===== config.mk =====
export PLATFORM = asap7
export DESIGN_NAME = fc_relu_pack_flat
export DESIGN_NICKNAME = d
export VERILOG_FILES = /design/src/rtl/fc_relu_pack_if.sv /design/src/rtl/fc_relu_pack.sv /design/src/flat_wrapper.sv
export SDC_FILE = /design/constraint.sdc
export NUM_CORES = 1
export LEC_CHECK = 0
export ABC_AREA = 1
export BUFFER_PORTS_ARGS = -buffer_cell BUFx2_ASAP7_75t_R
export CORE_AREA = 1.5 1.5 19.1 19.3
export CORNER = BC
export DETAILED_ROUTE_END_ITERATION = 8
export DIE_AREA = 0 0 20.6 20.8
export PLACE_DENSITY_LB_ADDON = 0.08
export REMOVE_ABC_BUFFERS = 1
export SETUP_SLACK_MARGIN = 15.0
export SLEW_MARGIN = 20
export SYNTH_ARGS = -nofsm -noshare
export SYNTH_HDL_FRONTEND = slang
export SYNTH_SLANG_ARGS = --single-unit
export TNS_END_PERCENT = 1

===== constraint.sdc =====
# times in ps, capacitances in fF
create_clock -name clk -period 660 [get_ports clk]
set_clock_uncertainty 5 [all_clocks]
set_input_delay 0 -clock clk [delete_from_list [all_inputs] [get_ports clk]]
set_output_delay 0 -clock clk [all_outputs]
set_load 0.5 [all_outputs]

===== src/rtl/fc_relu_pack_if.sv =====
// fc_relu_pack_if -- row input and packed-word output bundle for fc_relu_pack.
//   in_valid, in1..in4 : one signed 16-bit result row from the matrix engine
//   out_data, out_valid, out_last, out_ready : first-word-fall-through word stream
// Modports: slave = the packing block, master = the side that feeds rows and consumes words.
interface fc_relu_pack_if;
  logic               in_valid;
  logic signed [15:0] in1;
  logic signed [15:0] in2;
  logic signed [15:0] in3;
  logic signed [15:0] in4;
  logic [31:0]        out_data;
  logic               out_valid;
  logic               out_last;
  logic               out_ready;

  modport slave (
    input  in_valid, in1, in2, in3, in4, out_ready,
    output out_data, out_valid, out_last
  );

  modport master (
    output in_valid, in1, in2, in3, in4, out_ready,
    input  out_data, out_valid, out_last
  );
endinterface


===== src/rtl/fc_relu_pack.sv =====
// fc_relu_pack -- applies ReLU, an arithmetic right shift and unsigned 8-bit
// saturation to each element of a 4-wide result row, packs the row into a
// 32-bit word {e1,e2,e3,e4} and buffers it in a first-word-fall-through FIFO
// tagged with an end-of-tile marker (every 4th row).
// Ports:
//   clk, rst   : clock, asynchronous active-high reset
//   bus        : fc_relu_pack_if.slave (row input, word output handshake)
//   clr_flags  : synchronous clear of the sticky ovf/sat flags
//   ovf        : sticky, a row was dropped because the FIFO was full
//   sat        : sticky, an element was clipped to 255
//   level      : current FIFO occupancy
module fc_relu_pack #(
  parameter int SHIFT = 4,
  parameter int DEPTH = 8
) (
  input  logic                   clk,
  input  logic                   rst,
  fc_relu_pack_if.slave          bus,
  input  logic                   clr_flags,
  output logic                   ovf,
  output logic                   sat,
  output logic [$clog2(DEPTH):0] level
);

  localparam int AW = $clog2(DEPTH);
  localparam logic [AW:0] FULL_LEVEL = (AW+1)'(DEPTH);

  // Element processing
  logic signed [15:0] elem_in [4];
  logic [7:0]         elem_out [4];
  logic [3:0]         elem_sat;

  assign elem_in[0] = bus.in1;
  assign elem_in[1] = bus.in2;
  assign elem_in[2] = bus.in3;
  assign elem_in[3] = bus.in4;

  genvar gi;
  generate
    for (gi = 0; gi < 4; gi++) begin : g_elem
      logic signed [15:0] shifted;
      logic [7:0]         res;
      logic               hi;

      assign shifted = elem_in[gi] >>> SHIFT;

      always_comb begin
        res = 8'd0;
        hi  = 1'b0;
        if (elem_in[gi][15]) begin
          res = 8'd0;
        end else if (shifted > 16'sd255) begin
          res = 8'hFF;
          hi  = 1'b1;
        end else begin
          res = shifted[7:0];
        end
      end

      assign elem_out[gi] = res;
      assign elem_sat[gi] = hi;
    end
  endgenerate

  logic [31:0] packed_word;
  assign packed_word = {elem_out[0], elem_out[1], elem_out[2], elem_out[3]};

  // FIFO state
  logic [32:0]   mem [DEPTH];
  logic [AW-1:0] wr_ptr_reg;
  logic [AW-1:0] rd_ptr_reg;
  logic [AW:0]   level_reg;
  logic [1:0]    row_cnt_reg;
  logic          ovf_reg;
  logic          sat_reg;

  logic pop;
  logic push;
  logic drop;

  assign pop  = (level_reg != '0) && bus.out_ready;
  // A full FIFO still accepts when the head leaves on the same edge.
  assign push = bus.in_valid && ((level_reg < FULL_LEVEL) || pop);
  assign drop = bus.in_valid && !push;

  // Storage has no reset; only the pointers and level define its contents.
  always_ff @(posedge clk) begin
    if (push) begin
      mem[wr_ptr_reg] <= {(row_cnt_reg == 2'd3), packed_word};
    end
  end

  always_ff @(posedge clk or posedge rst) begin
    if (rst) begin
      wr_ptr_reg  <= '0;
      rd_ptr_reg  <= '0;
      level_reg   <= '0;
      row_cnt_reg <= 2'd0;
      ovf_reg     <= 1'b0;
      sat_reg     <= 1'b0;
    end else begin
      if (push) begin
        wr_ptr_reg <= wr_ptr_reg + AW'(1);
      end
      if (pop) begin
        rd_ptr_reg <= rd_ptr_reg + AW'(1);
      end
      case ({push, pop})
        2'b10:   level_reg <= level_reg + (AW+1)'(1);
        2'b01:   level_reg <= level_reg - (AW+1)'(1);
        default: level_reg <= level_reg;
      endcase
      // Row counter follows every presented row so dropped rows keep tiles aligned.
      if (bus.in_valid) begin
        row_cnt_reg <= row_cnt_reg + 2'd1;
      end
      if (clr_flags) begin
        ovf_reg <= 1'b0;
        sat_reg <= 1'b0;
      end else begin
        if (drop) begin
          ovf_reg <= 1'b1;
        end
        if (bus.in_valid && (elem_sat != 4'd0)) begin
          sat_reg <= 1'b1;
        end
      end
    end
  end

  // Fall-through head, forced to zero while empty.
  logic [32:0] head;
  assign head = mem[rd_ptr_reg];

  assign bus.out_valid = (level_reg != '0);
  assign bus.out_data  = bus.out_valid ? head[31:0] : 32'd0;
  assign bus.out_last  = bus.out_valid ? head[32] : 1'b0;
  assign level         = level_reg;
  assign ovf           = ovf_reg;
  assign sat           = sat_reg;

endmodule

===== src/flat_wrapper.sv =====
// flat-port wrapper written by rule: the top's interface ports become plain ports
module fc_relu_pack_flat 
#(
  parameter int SHIFT = 4,
  parameter int DEPTH = 8
)
  (clk, rst, clr_flags, ovf, sat, level, bus_in_valid, bus_in1, bus_in2, bus_in3, bus_in4, bus_out_ready, bus_out_data, bus_out_valid, bus_out_last);
  fc_relu_pack_if bus_i ();
  input  logic clk;
  input  logic rst;
  input  logic clr_flags;
  output logic ovf;
  output logic sat;
  output logic [$clog2(DEPTH):0] level;
  input wire logic [$bits(bus_i.in_valid)-1:0] bus_in_valid;
  input wire logic [$bits(bus_i.in1)-1:0] bus_in1;
  input wire logic [$bits(bus_i.in2)-1:0] bus_in2;
  input wire logic [$bits(bus_i.in3)-1:0] bus_in3;
  input wire logic [$bits(bus_i.in4)-1:0] bus_in4;
  input wire logic [$bits(bus_i.out_ready)-1:0] bus_out_ready;
  output wire logic [$bits(bus_i.out_data)-1:0] bus_out_data;
  output wire logic [$bits(bus_i.out_valid)-1:0] bus_out_valid;
  output wire logic [$bits(bus_i.out_last)-1:0] bus_out_last;
  assign bus_i.in_valid = bus_in_valid;
  assign bus_i.in1 = bus_in1;
  assign bus_i.in2 = bus_in2;
  assign bus_i.in3 = bus_in3;
  assign bus_i.in4 = bus_in4;
  assign bus_i.out_ready = bus_out_ready;
  assign bus_out_data = bus_i.out_data;
  assign bus_out_valid = bus_i.out_valid;
  assign bus_out_last = bus_i.out_last;
  fc_relu_pack #(.SHIFT(SHIFT), .DEPTH(DEPTH)) u_core (.clk(clk), .rst(rst), .bus(bus_i), .clr_flags(clr_flags), .ovf(ovf), .sat(sat), .level(level));
endmodule

==> results of run 1 <==
==> routing by layer <==
| layer | track usage, % | share of wire [%] |
|---|---|---|
| M3 | 23.4 | 51 |
| M7 | 0 | 0 |
| M5 | 2.25 | 2.5 |
| M6 | 0 | 0 |
| M2 | 26.0 | 39 |
| M4 | 1.95 | 8.2 |
==> logic make-up (layout without fill, tap and decap cells) <==
family          after synthesis  in the layout
compound gates              644            644
xor+xnor                      9              9
fa+ha+maj                     1              1
buf+inv                     206            462
flops                       278            278
other cells                   1             14
simple gates                378            378
==> worst paths after layout <==
path                                               endpoint                              from  cells past startpoint
min reg2reg                      u_core.mem[3][1]$_DFFE_PP_        u_core.mem[3][1]$_DFFE_PP_                      3
max reg2reg                     u_core.mem[2][31]$_DFFE_PP_       u_core.level[3]$_DFFE_PP0P_                      6
max                                         bus_out_data[8]  u_core.rd_ptr_reg[0]$_DFFE_PP0P_                      6
min                                  u_core.sat$_DFFE_PP0P_                       bus_in4[13]                      8
min in group asynchronous            u_core.sat$_DFFE_PP0P_                               rst                      8
max in group asynchronous  u_core.rd_ptr_reg[0]$_DFFE_PP0P_                               rst                      8
==> cell type report <==
| type | instances | area (sq um) |
|---|---|---|
| Tie cell | 14 | 0.612 |
| Inverter | 91 | 4.04 |
| Clock buffer | 57 | 8.06 |
| Multi-Input combinational cell | 1032 | 101 |
| Sequential cell | 278 | 82.3 |
| Tap cell | 130 | 3.79 |
| Timing Repair Buffer | 314 | 23.8 |
| Fill cell | 1627 | 84.5 |
==> worst min-delay path: stages <==
cell	delay, ps
BUFx2	12
OAI21x1	9
NAND2x1	11
OAI21x1	13
AOI21x1	7
BUFx2	13
BUFx2	13
BUFx2	12
==> synth_stat cells (19+ instances only) <==
cell type    n  area, sq um
DFFHQNx1   264         77.0
AOI21x1     38         4.43
AND2x2     100         8.75
BUFx2       75         5.47
AOI211x1    33         5.77
OA21x2      69         7.04
INVx1       90         3.94
NOR2x1     241         21.1
BUFx6f      19         2.77
BUFx3       21         1.84
AO21x1     363         31.8
OAI21x1    141         16.4
==> through the flow <==
step                power (mW)  cells
floorplan                 3.25   1415
global placement          3.41   1644
detailed placement        3.42   1644
CTS                       3.98   1912
global route              4.12   1916
finish                    3.99   1916
==> report_power, final <==
| part | leakage (nW) | switching (mW) | total [mW] | internal [mW] |
|---|---|---|---|---|
| Combinational | 75.2 | 0.947 | 2.00 | 1.06 |
| Clock | 6.66 | 0.224 | 0.521 | 0.297 |
| Sequential | 42.6 | 0.229 | 1.47 | 1.24 |
| Total | 124 | 1.40 | 3.99 | 2.59 |
==> results.md, run 1 <==
- Status: finished with violations
- Failing checks: max-slew violations
- HP Class: in2reg
- Post-synthesis simple-gate area fraction: 17.1%
- Pins Over Slew Limit: 28
- Largest family of logic cells by synthesized area: compound AO/OA/AOI/OAI gates
- Worst Setup Start Kind: register
- Mapped Avg Cell Area: 0.130 sq um
- Pre-CTS WS: 346 ps
- TNS Setup: 0 ps
- CP Max Fanout: 134
- Peak VDD IR: 7.69 mV
- Data arrival, critical path: 374 ps
- Leakage: 124 nW
- Maxcap violations: 0
- Clock root buffer: BUFx4
- Vias per inst: 7.24
- Clock latency on the worst-skew pair: 69 ps
- Final Cell Area: 223 sq um
- Crit path buf inv count: 2
- Via count: 13881
- YS warnings: 1
- Setup violations, final: 0
- Fin util: 72.6%
- Post-synthesis compound-gate area fraction: 33.2%
- XOR/XNOR share of the synthesized area: 0.732%
- Asr flop ratio synth: 5.04%
- Nets: 1835
- Row count: 65
- Slew @ Worst Pin: 344 ps
- Post-CTS Setup Bufs: 0
- Post-Synthesis Cells: 1517
- Fraction of layout cells with a size suffix above 1: 31.7%
- Pwr per Cell Area: 17900 nW/um^2
- Total clock buffers created by CTS: 34
- # diodes: 0
- Req. time, crit path: 655 ps
- Family with the most delay on the worst path: simple AND/OR/NAND/NOR gates
- DRT Pass-1 Iters: 4
- Hold slack final: 3.35 ps
- Crit end category: output port
- Cell Chain, Critical Path: BUFx6f, AND2x2, AOI211x1, OAI21x1, AOI21x1, BUFx2
- Reg clk slew, reported paths: 13 ps
- Routed WL per cell: 2.09 microns
- M2 wire length: 1.55 mm
- Slew headroom: -7.58%
- Top_reg_cell synth: DFFHQNx1
- Drt total wl: 4.01 mm
- Clock sinks: 278
- Dpl hpwl: 1.98 mm
- CP Class: reg2out
- Largest register FFs: 264
- CTS tree: done
- Die Area: 428 sq um
- Global-route wire length before repair: 6.35 mm
- Synth Cell Area: 197 sq um
- CTS Buffer Depth: 3
- Hold Vio Cnt, Final: 0
- FMAX: 2640 MHz
- WL M3: 2.03 mm
- Final antenna-violating net count: 0
- Register area share after synthesis: 41.7%
- Post-CTS Resized: 0
- Starting Density: 64.1%
- Most frequent cells in the layout: AO21x1 (363), BUFx2 (319), DFFHQNx1 (264)
- Vias in the first global route: 12851
- Post-route minimum period: 379 ps
- Hold-fix buffers at CTS: 211
- Placer's final routability congestion estimate: 0.537
- Setup slack after layout: 281 ps
- H-tree depth: 2
- Largest net degree at the start of global routing: 135
- R2R Setup Slk: 363 ps
- IO Count: 109
- # DRC: 0
- Post-Place Cell Area: 199 sq um
- M4 wire length: 329 microns
- All-Layer GR Usage: 11.1%
- CORE AREA: 308 sq um
- CP max-delay cell: AND2x2
- RSZ-0062 raised after global routing: false
- Die Ht: 20.8 microns
- DRT iter0 DRCs: 281
- Cell variety after synth: 26
- #FFs+latches synth: 278
- Gr ovfl total: 0
- Slowest cell delay on critical path: 60 ps
- Port Buffers: 92
- Commonest non-fill, non-tap cell in the layout: AO21x1
- Post-synthesis adder-cell area fraction: 0.103%
- Die width: 20.6 microns
- Area added between synthesis and finish: 13.3%
- Final period util: 57.4%
No activity file was read; power rests on OpenSTA's default activity.
==> run 2: changes to the inputs <==
CORE_AREA = 1.5 1.5 19.6 19.8   (was 1.5 1.5 19.1 19.3)
DIE_AREA = 0 0 21.1 21.3   (was 0 0 20.6 20.8)
clock period = 390 ps   (was 660 ps; I/O delays follow)
==> run 2 against run 1 <==
Against the previous run:
- the flow now finishes without violations
- total power grew 68%
- critical path type unchanged
- largest power group unchanged
- combinational power up 67%
- critical endpoint is now bus_out_data[26]
- count of clock-buffer cells in the layout did not move
==> results.md, run 2 (synthesis results as in run 1) <==
- Hold slack final: 3.62 ps (+0.264 ps)
- Data arrival, critical path: 346 ps (-27 ps)
- Largest register FFs: 264 (unchanged)
- Die Ht: 21.3 microns (+2.4%)
- M2 wire length: 1.62 mm (+4.4%)
- Clock latency on the worst-skew pair: 69 ps (about the same)
- Setup violations, final: 0 (unchanged)
- DRT Pass-1 Iters: 4 (unchanged)
- R2R Setup Slk: 110 ps (-253 ps)
- Hold Vio Cnt, Final: 0 (unchanged)
- HP Class: in2reg
- CP max-delay cell: DFFASRHQNx1
- Final antenna-violating net count: 0 (unchanged)
- All-Layer GR Usage: 10.9% (-0.20 points)
- Nets: 1844 (+0.49%)
- Fraction of layout cells with a size suffix above 1: 32.1% (+0.38 points)
- Peak VDD IR: 8.20 mV (+6.7%)
- Placer's final routability congestion estimate: 0.542 (+1.0%)
- Dpl hpwl: 2.24 mm (+14%)
- CP Max Fanout: 38 (-72%)
- WL M3: 2.00 mm (-1.5%)
- Pwr Total: 6.71 mW (+68%)
- FMAX: 2850 MHz
- Die Area: 449 sq um (+4.9%)
- Pins Over Slew Limit: 0 (-100%)
- Commonest non-fill, non-tap cell in the layout: AO21x1
- CTS Buffer Depth: 3 (unchanged)
- Leakage: 126 nW (+0.90%)
- Family with the most delay on the worst path: buffers and inverters
- Drt total wl: 4.09 mm (+2.0%)
- H-tree depth: 2 (unchanged)
- Via count: 13980 (+0.71%)
- Final period util: 90.1%
- Most used cell along the critical path: OAI21x1
- Vias per inst: 7.24 (about the same)
- Pwr per Cell Area: 29900 nW/um^2 (+67%)
- Crit end category: output port
- Crit path buf inv count: 3 (+1)
- # DRC: 0 (unchanged)
- Port Buffers: 92 (unchanged)
- CTS tree: done
- # diodes: 0 (unchanged)
- RSZ-0062 raised after global routing: false
- Cell Chain, Critical Path: INVx3, BUFx3, AO21x1, OAI21x1, OAI21x1, AOI21x1, BUFx2
- Die width: 21.1 microns (+2.4%)
- TNS Setup: 0 ps (unchanged)
- Routed WL per cell: 2.12 microns (+1.3%)
- Most frequent cells in the layout: AO21x1 (363), BUFx2 (310), DFFHQNx1 (264)
- Status: complete, no violations
- Total clock buffers created by CTS: 34 (unchanged)
- Global-route wire length before repair: 6.52 mm (+2.8%)
- Starting Density: 60.5% (-3.6 points)
- DRT iter0 DRCs: 222 (-21%)
- CP Class: reg2out
- Clock root buffer: BUFx4
- M4 wire length: 368 microns (+12%)
- Reg clk slew, reported paths: 12 ps (about the same)
- Vias in the first global route: 12957 (+0.82%)
- Slowest cell delay on critical path: 85 ps (+25 ps)
- Post-route minimum period: 351 ps
- Slew @ Worst Pin: 173 ps (-171 ps)
- Fin util: 68.8% (-3.7 points)
- Area added between synthesis and finish: 13.8%
- Slew headroom: 46.0% (+54 points)
- CORE AREA: 326 sq um (+5.9%)
- IO Count: 109 (unchanged)
- Largest net degree at the start of global routing: 135 (unchanged)
- Req. time, crit path: 385 ps (-270 ps)
- Row count: 67 (+3.1%)
- Worst Setup Start Kind: register
- Clock sinks: 278 (unchanged)
- Maxcap violations: 0 (unchanged)
- Gr ovfl total: 0 (unchanged)
## run 2: power breakdown
part / internal (mW) / switching, mW / total [mW] / leakage (nW)
Clock: 0.512 / 0.382 / 0.894 / 6.83
Combinational: 1.73 / 1.60 / 3.33 / 76.1
Sequential: 2.09 / 0.397 / 2.49 / 42.6
Total: 4.33 / 2.38 / 6.71 / 126
## run 2: final timing paths
path,end,depth (start not counted),start
worst max-delay path,bus_out_data[26],7,u_core.rd_ptr_reg[1]$_DFFE_PP0P_
worst min-delay path,u_core.mem[2][17]$_DFFE_PP_,6,bus_in2[13]
worst max register to register,u_core.mem[2][12]$_DFFE_PP_,7,u_core.level[3]$_DFFE_PP0P_
worst min register to register,u_core.mem[3][8]$_DFFE_PP_,3,u_core.mem[3][8]$_DFFE_PP_
max in group asynchronous,u_core.rd_ptr_reg[2]$_DFFE_PP0P_,8,rst
min in group asynchronous,u_core.sat$_DFFE_PP0P_,8,rst
## run 2: routing by layer
layer / track usage, % / vias to the layer above
M1: - / 5548
M7: 0 / -
M4: 2.18 / 127
M2: 25.9 / 7623
M6: 0 / 0
M5: 2.15 / 2
M3: 22.6 / 680
## run 2: cell type report
cell class                      count  area [sq um]
Fill cell                        1776           102
Tie cell                           14         0.612
Sequential cell                   278          82.3
Tap cell                          134          3.91
Inverter                           91          4.05
Timing Repair Buffer              323          24.5
Clock inverter                      1        0.0729
Multi-Input combinational cell   1032           101
Clock buffer                       57          8.21
## run 2: repair_timing
action	CTS	global route
endpoints found under the setup margin	0	4
hold buffers	209	0
setup buffers	0	0
resized for setup	0	1
hold endpoints to repair	283	0
## run 2: per-stage QoR
stage / cell area (sq um) / cells / setup WS [ps]
2_1_floorplan: 188 / 1415 / -404
3_3_place_gp: 201 / 1663 / 105
3_5_place_dp: 201 / 1663 / 103
4_1_cts: 225 / 1930 / 26.2
5_1_grt: 225 / 1930 / 27.5
6_report: 225 / 1930 / 38.6
## run 2: worst reg2reg max path, delay by kind of cell, from the launching register on
kind	cells	stage delay, ps
DFF	1	53
buffers and inverters	2	58
and+or+nand+nor	3	105
AOI/OAI and AO/OA	2	50
==> run 3: changes to the inputs <==
--- a/config.mk
+++ b/config.mk
@@ -12,4 +12,5 @@
 export DETAILED_ROUTE_END_ITERATION = 8
 export DIE_AREA = 0 0 21.1 21.3
+export MAX_ROUTING_LAYER = M5
 export PLACE_DENSITY_LB_ADDON = 0.08
 export REMOVE_ABC_BUFFERS = 1
--- a/constraint.sdc
+++ b/constraint.sdc
@@ -4,3 +4,3 @@
 set_input_delay 0 -clock clk [delete_from_list [all_inputs] [get_ports clk]]
 set_output_delay 0 -clock clk [all_outputs]
-set_load 0.5 [all_outputs]
+set_load 1 [all_outputs]
==> run 3 against run 2 <==
Against the previous run:
- worst hold slack lost 0.34 ps
- first-iteration DRC count shrank 19%
- wire length decreased by 0.93%
- cell count stayed put
- setup slack gained 34 ps
- register-to-register slack improved by 10 ps
- core utilization fell by 0.054 points
- global-route usage grew 3.1 points
==> results.md, run 3 (synthesis results as in run 1) <==
- Die Ht: 21.3 microns (unchanged)
- DRT Pass-1 Iters: 4 (unchanged)
- Most frequent cells in the layout: AO21x1 (363), BUFx2 (313), DFFHQNx1 (264)
- Dpl hpwl: 2.22 mm (-1.1%)
- Commonest non-fill, non-tap cell in the layout: AO21x1
- Status: complete, no violations
- WL M3: 1.97 mm (-1.3%)
- DRT iter0 DRCs: 180 (-19%)
- Leakage: 125 nW (-0.21%)
- Gr ovfl total: 0 (unchanged)
- FMAX: 3150 MHz (+11%)
- Fin util: 68.8% (about the same)
- Routed WL per cell: 2.10 microns (-0.93%)
- Critical Path Start: u_core.rd_ptr_reg[0]$_DFFE_PP0P_
- Req. time, crit path: 385 ps (about the same)
- Hold-fix buffers at CTS: 207 (-0.96%)
- # DRC: 0 (unchanged)
- CTS Buffer Depth: 3 (unchanged)
- Peak VDD IR: 8.71 mV (+6.2%)
- CP Class: reg2out
- Reg clk slew, reported paths: 12 ps (about the same)
- Data arrival, critical path: 312 ps (-34 ps)
- Final antenna-violating net count: 0 (unchanged)
- Port Buffers: 92 (unchanged)
- HP Class: in2reg
- Starting Density: 60.5% (unchanged)
- Clock latency on the worst-skew pair: 69 ps (about the same)
- Worst Setup Start Kind: register
- Final period util: 81.3% (-8.8 points)
- Die width: 21.1 microns (unchanged)
- Area added between synthesis and finish: 13.7% (about the same)
- Post-CTS Setup Bufs: 0 (unchanged)
- Slew @ Worst Pin: 215 ps (+42.3 ps)
- TNS Setup: 0 ps (unchanged)
- Post-CTS Resized: 0 (unchanged)
- Vias per inst: 7.14 (-1.4%)
- Largest register FFs: 264 (unchanged)
- Largest net degree at the start of global routing: 135 (unchanged)
- Hold Vio Cnt, Final: 0 (unchanged)
- Post-route minimum period: 317 ps (-34.2 ps)
- CP Max Fanout: 134 (+250%)
- Global-route wire length before repair: 6.44 mm (-1.2%)
- Fraction of layout cells with a size suffix above 1: 32.1% (unchanged)
- CTS tree: done
- R2R Setup Slk: 121 ps (+10 ps)
- Row count: 67 (unchanged)
- Placer's final routability congestion estimate: 0.578 (+6.5%)
- Hold Crit Start: bus_in2[14]
- Die Area: 449 sq um (unchanged)
- M4 wire length: 317 microns (-14%)
- Hold slack final: 3.27 ps (-0.344 ps)
- IO Count: 109 (unchanged)
- CORE AREA: 326 sq um (unchanged)
- Slew headroom: 32.8% (-13 points)
- Pins Over Slew Limit: 0 (unchanged)
- Pwr per Cell Area: 30100 nW/um^2 (+0.55%)
- Via count: 13786 (-1.4%)
- Drt total wl: 4.05 mm (-0.93%)
- Clock sinks: 278 (unchanged)
- Crit end category: output port
- Layout Cells excl Fill: 1930 (unchanged)
- M2 wire length: 1.66 mm (+2.4%)
- Setup violations, final: 0 (unchanged)
- Total clock buffers created by CTS: 34 (unchanged)
- H-tree depth: 2 (unchanged)
- RSZ-0062 raised after global routing: false
- All-Layer GR Usage: 14.0% (+3.1 points)
- Vias in the first global route: 12880 (-0.59%)
- Worst r2r src: u_core.level[3]$_DFFE_PP0P_
- Clock root buffer: BUFx4
- Dpl cells: 1662 (-0.060%)
- Nets: 1841 (-0.16%)
- Maxcap violations: 0 (unchanged)
- # diodes: 0 (unchanged)
[run 3: cell types whose count changed in the layout (fill, tap and decap cells not counted), moves of 2 or more]
cell / delta
BUFx2: +3
INVx3: -2
BUFx4f: +2
BUFx8: -3
[run 3: cell type report]
type / count / area, sq um
fillers: 1771 / 102
multi-input cells: 1032 / 101
flip-flops and latches: 278 / 82.3
repair buffers: 320 / 24.2
clock buffers: 61 / 8.41
inverters: 91 / 4.04
well taps: 134 / 3.91
tie cells: 14 / 0.612
[run 3: final timing paths]
kind | to | cells past startpoint
worst max-delay path | bus_out_data[11] | 6
worst min-delay path | u_core.mem[2][17]$_DFFE_PP_ | 6
worst max register to register | u_core.mem[6][12]$_DFFE_PP_ | 6
worst min register to register | u_core.mem[3][11]$_DFFE_PP_ | 3
max in group asynchronous | u_core.rd_ptr_reg[1]$_DFFE_PP0P_ | 8
min in group asynchronous | u_core.level[3]$_DFFE_PP0P_ | 8
[run 3: routing by layer]
metal | vias up | global-route usage [%] | share of wire [%]
M7 | - | - | 0
M1 | 5545 | - | -
M4 | 111 | 2.01 | 7.8
M6 | 0 | - | 0
M3 | 607 | 22.2 | 49
M2 | 7523 | 25.8 | 41
M5 | 0 | 2.16 | 2.6
[run 3: report_power, final]
group          internal [mW]  leakage (nW)  switching (mW)
Combinational           1.73          75.8            1.64
Clock                  0.516          6.87           0.383
Sequential              2.09          42.6           0.387
Total                   4.34           125            2.41
[run 3: critical path: stages, from the launching register on]
cell	delay, ps
DFFASRHQNx1	50
BUFx6f	35
AND2x2	46
AOI211x1	13
OAI21x1	11
AOI21x1	14
BUFx2	16
[run 3: through the flow]
step,power (mW),cell area [sq um],worst slack [ps]
global route,6.98,224,64.9
floorplan,5.50,188,-406
detailed placement,5.79,201,121
finish,6.75,224,72.8
CTS,6.75,224,79.3
global placement,5.76,201,123
